`config.mk`:
```
export PLATFORM = ihp-sg13g2
export DESIGN_NAME = branch_outcome_tracker
export DESIGN_NICKNAME = d
export VERILOG_FILES = /design/src/rtl/branch_pkg.sv /design/src/rtl/bot_fifo.sv /design/src/rtl/branch_outcome_tracker.sv
export SDC_FILE = /design/constraint.sdc
export NUM_CORES = 1
export LEC_CHECK = 0
export ABC_AREA = 1
export BUFFER_PORTS_ARGS = -buffer_cell sg13g2_buf_2
export CORE_MARGIN = 24
export CORE_UTILIZATION = 50
export CTS_BUF_LIST = sg13g2_buf_8
export DETAILED_ROUTE_END_ITERATION = 8
export PLACE_DENSITY_LB_ADDON = 0.3
export SETUP_SLACK_MARGIN = 0.05
export SLEW_MARGIN = 30
export SYNTH_ARGS = -nofsm -noshare
export SYNTH_HDL_FRONTEND = slang
export SYNTH_SLANG_ARGS = --single-unit
```
`constraint.sdc`:
```
create_clock -name clk -period 2.1 [get_ports clk]
set_clock_uncertainty 0.15 [all_clocks]
set_input_delay 0.21 -clock clk [delete_from_list [all_inputs] [get_ports clk]]
set_output_delay 0.21 -clock clk [all_outputs]
set_load 0.05 [all_outputs]
```
`src/rtl/branch_pkg.sv`:
```
// rtl/branch_pkg.sv - shared branch predictor types and default widths
package branch_pkg;

    // Defaults shared with the gshare predictor.
    localparam int BP_ADDR_W = 11;
    localparam int BP_GHR_W  = 4;

    typedef enum logic {
        NORMAL  = 1'b0,
        RECOVER = 1'b1
    } state_t;

    // One in-flight prediction at the default widths.
    typedef struct packed {
        logic [BP_ADDR_W-1:0] addr;
        logic [BP_GHR_W-1:0]  ghr;
        logic                 pred_taken;
    } entry_t;

endpackage

```
`src/rtl/bot_fifo.sv`:
```
// rtl/bot_fifo.sv - circular buffer holding in-flight predictions
//
// Ports:
//   clk, reset          clock, synchronous active-high reset
//   push, push_data     write push_data at tail (caller guarantees !full)
//   pop                 advance head (caller guarantees !empty)
//   clear               drop all entries; overrides push and pop
//   head_data           oldest entry
//   occupancy           entries held, 0..DEPTH
//   full, empty         occupancy flags
module bot_fifo #(
    parameter int WIDTH = 16,
    parameter int DEPTH = 8,
    localparam int PTR_W = $clog2(DEPTH),
    localparam int OCC_W = PTR_W + 1
) (
    input  logic             clk,
    input  logic             reset,
    input  logic             push,
    input  logic [WIDTH-1:0] push_data,
    input  logic             pop,
    input  logic             clear,
    output logic [WIDTH-1:0] head_data,
    output logic [OCC_W-1:0] occupancy,
    output logic             full,
    output logic             empty
);

    localparam logic [OCC_W-1:0] FULL_OCC = OCC_W'(DEPTH);

    logic [WIDTH-1:0] mem [DEPTH];
    logic [PTR_W-1:0] head;
    logic [PTR_W-1:0] tail;
    logic [OCC_W-1:0] occ;

    always_ff @(posedge clk) begin
        if (reset) begin
            head <= '0;
            tail <= '0;
            occ  <= '0;
        end else if (clear) begin
            // Collapse onto the tail; a same-cycle push is wrong-path and lost.
            head <= tail;
            occ  <= '0;
        end else begin
            if (push) tail <= tail + PTR_W'(1);
            if (pop)  head <= head + PTR_W'(1);
            case ({push, pop})
                2'b10:   occ <= occ + OCC_W'(1);
                2'b01:   occ <= occ - OCC_W'(1);
                default: occ <= occ;
            endcase
        end
    end

    // Payload needs no reset; occupancy alone says what is valid.
    always_ff @(posedge clk) begin
        if (push && !clear && !reset) mem[tail] <= push_data;
    end

    assign head_data = mem[head];
    assign occupancy = occ;
    assign full      = (occ == FULL_OCC);
    assign empty     = (occ == '0);

endmodule

```
`src/rtl/branch_outcome_tracker.sv`:
```
// rtl/branch_outcome_tracker.sv - in-order prediction tracker, update/flush generator and accuracy counters
//
// Ports:
//   clk, reset                          clock, synchronous active-high reset
//   pred_valid/addr/ghr/taken, pred_ready   prediction enqueue handshake
//   res_valid, res_taken                resolution of the oldest branch
//   upd_valid/addr/ghr/taken            registered pattern table update pulse
//   mispredict                          registered flush pulse
//   occupancy                           entries in flight
//   res_error                           sticky: resolve seen with nothing in flight
//   branch_cnt, mispred_cnt             saturating statistics
module branch_outcome_tracker
    import branch_pkg::*;
#(
    parameter int ADDR_W = BP_ADDR_W,
    parameter int GHR_W  = BP_GHR_W,
    parameter int DEPTH  = 8,
    parameter int CNT_W  = 16,
    localparam int OCC_W = $clog2(DEPTH) + 1
) (
    input  logic              clk,
    input  logic              reset,
    input  logic              pred_valid,
    input  logic [ADDR_W-1:0] pred_addr,
    input  logic [GHR_W-1:0]  pred_ghr,
    input  logic              pred_taken,
    output logic              pred_ready,
    input  logic              res_valid,
    input  logic              res_taken,
    output logic              upd_valid,
    output logic [ADDR_W-1:0] upd_addr,
    output logic [GHR_W-1:0]  upd_ghr,
    output logic              upd_taken,
    output logic              mispredict,
    output logic [OCC_W-1:0]  occupancy,
    output logic              res_error,
    output logic [CNT_W-1:0]  branch_cnt,
    output logic [CNT_W-1:0]  mispred_cnt
);

    localparam int ENTRY_W = ADDR_W + GHR_W + 1;

    state_t             state;
    state_t             state_next;
    logic [ENTRY_W-1:0] head_data;
    logic               full;
    logic               empty;
    logic               push;
    logic               pop;
    logic               mis;
    logic               err_set;

    logic [ADDR_W-1:0]  head_addr;
    logic [GHR_W-1:0]   head_ghr;
    logic               head_taken;

    assign head_addr  = head_data[ENTRY_W-1 -: ADDR_W];
    assign head_ghr   = head_data[GHR_W:1];
    assign head_taken = head_data[0];

    bot_fifo #(
        .WIDTH (ENTRY_W),
        .DEPTH (DEPTH)
    ) u_fifo (
        .clk       (clk),
        .reset     (reset),
        .push      (push),
        .push_data ({pred_addr, pred_ghr, pred_taken}),
        .pop       (pop),
        .clear     (mis),
        .head_data (head_data),
        .occupancy (occupancy),
        .full      (full),
        .empty     (empty)
    );

    always_ff @(posedge clk) begin
        if (reset) state <= NORMAL;
        else       state <= state_next;
    end

    // Readiness uses pre-pop fullness, so a push while full is dropped even
    // when the head pops in the same cycle. RECOVER ignores resolves entirely.
    always_comb begin
        state_next = state;
        pred_ready = 1'b0;
        push       = 1'b0;
        pop        = 1'b0;
        mis        = 1'b0;
        err_set    = 1'b0;
        case (state)
            NORMAL: begin
                pred_ready = !full;
                push       = pred_valid && !full;
                pop        = res_valid && !empty;
                err_set    = res_valid && empty;
                mis        = pop && (head_taken != res_taken);
                if (mis) state_next = RECOVER;
            end
            RECOVER: begin
                state_next = NORMAL;
            end
            default: begin
                state_next = NORMAL;
            end
        endcase
    end

    always_ff @(posedge clk) begin
        if (reset) begin
            upd_valid   <= 1'b0;
            upd_addr    <= '0;
            upd_ghr     <= '0;
            upd_taken   <= 1'b0;
            mispredict  <= 1'b0;
            res_error   <= 1'b0;
            branch_cnt  <= '0;
            mispred_cnt <= '0;
        end else begin
            upd_valid  <= pop;
            mispredict <= mis;
            if (pop) begin
                upd_addr  <= head_addr;
                upd_ghr   <= head_ghr;
                upd_taken <= res_taken;
                if (branch_cnt != '1) branch_cnt <= branch_cnt + CNT_W'(1);
            end
            if (mis && mispred_cnt != '1) mispred_cnt <= mispred_cnt + CNT_W'(1);
            if (err_set) res_error <= 1'b1;
        end
    end

endmodule

```
# Yosys cells after proc, flatten, opt, wreduce, memory -nomap -nowiden

Memory sizes are Yosys's and may differ from the RTL's. A register that Yosys moved wholly into a read port is not among the register bits.
Index checks and enable logic that the tools add are counted.

Register bits: 62
RAM bits: 128
Input port bits: 21
Output and inout port bits: 56
Logic and storage cells: 58
Memories kept: 1

Memories:

| memory     | words | bits a word | rd ports | clocked after Yosys merged registers in | write ports | RTL line       | RTL |
|---|---|---|---|---|---|---|---|
| u_fifo.mem | 8     | 16          | 1        | 1                                       | 1           | bot_fifo.sv:31 | `logic [WIDTH-1:0] mem [DEPTH];` |

Add/subtract/negate cells: 6
Eq/ne operators: 6
Mux-type cells: 14
Bitwise operators: 2
Reductions and logical operators: 17

Operator list:

| kind                                                 | number |
|---|---|
| adder 16 x 1 -> 16 bit (second input constant)       | 2 |
| != test 16 bit (second input constant)               | 2 |
| 2-to-1 mux 3 bit                                     | 4 |
| 2-to-1 mux 1 bit                                     | 8 |
| one-hot mux 4 bit (2 select lines)                   | 1 |
| logical AND 1 bit                                    | 7 |
| adder 3 x 1 -> 3 bit (second input constant)         | 2 |
| adder 4 x 1 -> 4 bit (second input constant)         | 1 |
| equality test 4 bit (second input constant)          | 1 |
| zero test 1 bit                                      | 4 |
| zero test 4 bit                                      | 1 |
| AND reduction 2 bit                                  | 2 |
| nonzero test 2 bit                                   | 2 |
| subtractor 4 x 1 -> 4 bit (second input constant)    | 1 |
| equality test 2 x 1 -> 1 bit (second input constant) | 1 |
| equality test 2 bit (second input constant)          | 1 |
| inverter 1 bit                                       | 2 |
| one-hot mux 1 bit (2 select lines)                   | 1 |
| OR reduction 2 bit                                   | 1 |
| != test 1 bit                                        | 1 |

# Logic depth before layout (Yosys ltp)

Depth after elaboration: 10
Mapped depth: 15
Gate-level depth less buffers: 13

# Hierarchy

A second synthesis with hierarchy kept.

Cell total of the unflattened synthesis: 1064
Area total of the unflattened synthesis: 17120.7 µm²

By module, submodules not included:

| module                 | times used | cells each | area each (µm²) | sequential area each (µm²) |
|---|---|---|---|---|
| bot_fifo               | 1          | 761        | 12461.3         | 6907.4 |
| branch_outcome_tracker | 1          | 303        | 4659.4          | 2498.4 |

# Worst setup path after synthesis

No wires, ideal clock.

Path type: flip-flop to flip-flop
Start: reg u_fifo.occ[0], in the netlist u_fifo.occupancy[0]
End: mem u_fifo.mem[4][11]
Setup time: 0.128 ns
Data arrival time: 1.719 ns
Required time: 1.822 ns
Path slack: 0.103 ns
Cell stages (with the launch flop): 14
Buffers on the path: 1
Period minus slack after synthesis: 1.997 ns
Cells stage by stage: dfrbpq_1 -> nor2_1 -> nand2_1 -> inv_1 -> a21oi_1 -> nand2_1 -> inv_1 -> nand2_2 -> nor2_1 -> nand2_2 -> nor3_2 -> buf_2 -> nand2_1 -> o21ai_1

Word-level cells in the longest chain between the ends: 10
Elaborated cells between the ends (all ways): 14

RTL lines:

| what                                       | RTL line                     | RTL |
|---|---|---|
| from (decl)                                | bot_fifo.sv:34               | `logic [OCC_W-1:0] occ;` |
| from (signal assigned)                     | bot_fifo.sv:49               | `2'b10: occ <= occ + OCC_W'(1);` |
| from (signal assigned)                     | bot_fifo.sv:50               | `2'b01: occ <= occ - OCC_W'(1);` |
| zero test 4 bit                            | bot_fifo.sv:64               | `assign empty = (occ == '0);` |
| zero test 1 bit                            | branch_outcome_tracker.sv:95 | `pop = res_valid && !empty;` |
| logical AND 1 bit                          | branch_outcome_tracker.sv:95 |  |
| logical AND 1 bit                          | branch_outcome_tracker.sv:97 | `mis = pop && (head_taken != res_taken);` |
| 2-to-1 mux 1 bit                           | branch_outcome_tracker.sv:91 | `case (state)` |
| zero test 1 bit                            | bot_fifo.sv:58               | `if (push && !clear && !reset) mem[tail] <= push_data;` |
| logical AND 1 bit (*) (2 in series)        | bot_fifo.sv:58               |  |
| 2-to-1 mux 1 bit (*)                       | bot_fifo.sv:58               |  |
| 2-to-1 mux 1 bit (implied by the code) (*) | bot_fifo.sv:58               |  |
| to (decl)                                  | bot_fifo.sv:31               |  |

Every way passes the cells marked *; elsewhere a longest branch is shown, timed or not.

# Worst setup path in the final report

Start: reg mispred_cnt[1]
End: reg mispred_cnt[2]

Word-level cells in the longest chain between the ends: 2
Elaborated cells between the ends (all ways): 3

RTL lines:

| what                                                                           | RTL line                      | RTL |
|---|---|---|
| from (decl)                                                                    | branch_outcome_tracker.sv:38  | `output logic [CNT_W-1:0] mispred_cnt` |
| from (signal assigned)                                                         | branch_outcome_tracker.sv:128 | `if (mis && mispred_cnt != '1) mispred_cnt <= mispred_cnt + CNT_W'(1);` |
| parallel branches: the longest is 2 deep, another holds adder 16 x 1 -> 16 bit | --                            |  |

Parallel ways; which one is timed is not known.
A chain may end at the register's enable or synchronous reset.

==> summary.log <==
qor: drt.route.antenna.remaining_nets 0
qor: yosys.syn-mean-instance-area 15.64 µm²
qor: drt.detailroute.wirelength.metal3 13220 µm
qor: sta.achievable-frequency 515.6 MHz
qor: status.violations fanout limit
qor: sta.report.final.hold_viol_count 0
qor: layout.insertedDiodeCount 0
qor: min_path.holdPathStages 4
qor: cts.htreeDepth 5
qor: sta.rsz0062_at_grt true
qor: cts.cts_inserted_buffers 49
qor: cts.clk_transition_reported_paths 0.03 ns
qor: critical_path.r2r_slack 0.16 ns
qor: yosys.post-synth-top-area-cell dfrbpq_1
qor: floorplanning.fp.dieW 230.5 µm
qor: power_and_ir_drop.powerDensity 606.3 nW/µm²
qor: sta.tmin_final 1.939 ns
qor: global_route.grt_util_all_layers 0.07831
qor: yosys.synth-seq-cells 192
qor: yosys.synth_top_cells_by_area dfrbpq_1, o21ai_1, a21oi_1, nand2_1, nand3_1
qor: power_and_ir_drop.power.ir.vdd_worst 9.114 mV
qor: critical_path.path_class reg2reg
qor: yosys.postSynthCellCount 1065
qor: cts.cts_root_buf buf_8
qor: sta.timing.max_slew.rel_slack 0.9038
qor: drt.firstDrtPassIters 4
qor: global_route.vias_in_the_first_global_route 7827
qor: critical_path.worst-path-max-fanout 8
qor: placed_design.post-dp-hpwl 23960 µm
qor: cts.clock_latency_of_the_later_clocked_register_in_the_worst_skew_pair 0.31 ns
qor: cts.cts-root-to-sink-buffers 3
qor: critical_path.critPathCaptureType flip-flop
qor: layout.design.final.nets 1469
qor: drt.routedLengthmetal2 17600 µm
qor: critical_path.worstPathRequired 2.13 ns
qor: critical_path.r2r.worst_path.cells 12
qor: layout.layout_area_overhead 23.45%
qor: sta.timing.final.setup_violations 0
qor: global_route.grt_max_degree 17
qor: drt.detail_route.drc_violations 0
qor: critical_path.regToRegStartpoint mispred_cnt[1]
qor: placed_design.placement.io_buffers 76
qor: power_and_ir_drop.design_power_total 12460 µW
qor: global_route.grt_pass1_wl 50010 µm
qor: min_path.min-delay-path-class in2reg
qor: layout.drive_gt1_frac 0.1210
qor: placed_design.post-place-cells 1363
qor: global_route.initial_antenna_violation_count 0
qor: sta.fanout_violations 1
qor: yosys.yosys_warnings 1
qor: power_and_ir_drop.static-leakage-power 0.8434 µW
qor: placed_design.globalplace.congestion 0.4913
qor: yosys.synth_top_area_share 0.5648
qor: floorplanning.die_y 230.5 µm
qor: floorplanning.core.rowCount 47
qor: floorplanning.initial_core_util 0.5139
qor: critical_path.worst-endpoint-arrival 1.97 ns
qor: floorplanning.core_area 32410 µm²
qor: sta.worst_slew_pin_slew 0.2413 ns
qor: drt.routed_wl 31750 µm
qor: yosys.seq_area_frac_synth 0.5648
qor: cts.cts.sink_count 192
qor: drt.wl_metal4 933 µm
qor: yosys.synth_cell_type_count 26
qor: sta.final_max_slew_viol_count 0
qor: drt.drt_iter0_drc 361
qor: floorplanning.tapcell.inserted 0
qor: status.status finished with violations
qor: drt.viasPerCell 5.466
qor: drt.route.detailed.wl_per_inst 21.96 µm
qor: critical_path.r2r_end mispred_cnt[2]
qor: min_path.hold_start res_valid
qor: min_path.timing.hold.worst_endpoint res_error
qor: global_route.gr-total-overflow 0
qor: cts.tritoncts done
qor: sta.timing.setup.tns 0 ns
qor: sta.layout_worst_path_cycle_share 0.9235
qor: floorplanning.die_area 53130 µm²
qor: critical_path.start_kind flip-flop
qor: flow_run.max_cap_viol_count 0
qor: yosys.synth_area 16650 µm²
qor: drt.routed-via-count 7904
qor: floorplanning.io-pin-count 77
qor: layout.final-instance-count-excl-fill 1446
[layout by cell type, fill, tap and decap left out, types with 2 or more instances in the layout]
cell type      netlist  final
dfrbpq_1           192    190
nand4_1              6      6
buf_4                5      2
nand3_1             73     73
nor3_1               5      4
inv_1              116    116
buf_1               42     93
nor2_1              69     69
nand2_1            165    163
tiehi                1    192
nand2b_1             7      7
nor2b_1              8      8
o21ai_1            164    164
a21oi_1            147    147
inv_4                2      2
nor2_2               4      4
xnor2_1             17     17
nor3_2              10     11
dlygate4sd3_1        0     18
buf_2               19     91
dfrbpq_2             0      2
buf_8                1     53
inv_2                2      2
nand2_2              6      8
[registers in the layout, summed over array words and instances (netlist names), named ones only]
register and cells:
u_fifo.tail 3, res_error 1, upd_valid 1, upd_taken 1, upd_addr 11, mispred_cnt 16
u_fifo.mem 128, state 1, u_fifo.head 3, upd_ghr 4, u_fifo.occupancy 4, branch_cnt 16
[synthesized netlist by cell type (all sizes together)]
cell      n
dfrbpq  192
buf      67
and3      1
nand2   171
inv     120
a22oi     1
nand4     6
a21oi   147
nor3     15
nor2     73
o21ai   164
xnor2    17
nor2b     8
xor2      1
a21o      1
tiehi     1
nand2b    7
nand3    73
[metrics by stage]
step	hold WS, ns	area, µm²	util	setup slack, ns
detailed placement	0.1309	18920	0.5838	0.07868
global placement	0.1295	18920	0.5838	0.1249
finish	0.03673	20560	0.6344	0.1606
floorplan	0.1157	18040	-	0.1031
global route	0.01325	20560	0.6344	-0.02147
CTS	0.005621	20370	0.6285	0.05867
[worst max path at each step]
stage / from / end / slack (ns) / cells past startpoint
2_1_floorplan: u_fifo.occupancy[0] / u_fifo.mem[4][11] / 0.10 / 13
3_3_place_gp: mispred_cnt[1] / mispred_cnt[12] / 0.12 / 11
3_5_place_dp: mispred_cnt[1] / mispred_cnt[12] / 0.08 / 11
4_1_cts: mispred_cnt[1] / mispred_cnt[2] / 0.06 / 11
5_1_grt: mispred_cnt[1] / mispred_cnt[4] / -0.02 / 13
6_report: mispred_cnt[1] / mispred_cnt[2] / 0.16 / 12
[worst max-delay path, stage by stage, from the launching register on]
cell and delay, ns:
dfrbpq_2 0.20, nand2_2 0.08, nor3_2 0.14, nand4_1 0.19, nor3_2 0.15, nand4_1 0.15
buf_2 0.12, nor3_2 0.11, nand3_1 0.15, nand2_1 0.10, buf_4 0.14, nand2_1 0.05
a21oi_1 0.07
[routing by layer]
layer	part of all wire	vias up	GRT usage
Metal5	0	-	0
Metal4	0.029	0	0.0005648
Metal3	0.42	192	0.1180
Metal2	0.55	3499	0.2039
Metal1	-	4213	-
[timing repair]
action                                 in CTS  in global routing
resized for setup                           0                 14
setup endpoints to repair                   0                109
endpoints found under the hold margin      68                  0
setup buffers                               0                 17
hold buffers                               18                  0
[kinds of logic after synthesis]
logic type,Yosys count,synth area share
buf+inv,187,0.07453
xor+xnor,18,0.01569
simple gates,354,0.1737
compound gates,313,0.1708
flops,192,0.5648
other cells,1,0.0004358
[area by class of cell]
class                      instances  area [µm²]
tie                              192        1393
inverter                         120       667.7
timing repair buffer             208        1918
clock buffer                      49        1156
multi-input combinational        685        6013
fill                            1690       11850
sequential                       192        9409
[report_power, final]
part | internal [µW] | switching (µW)
sequential | 6400 | 347
clock | 1710 | 1020
combinational | 997 | 1990
(Power assumes the default switching activity.)
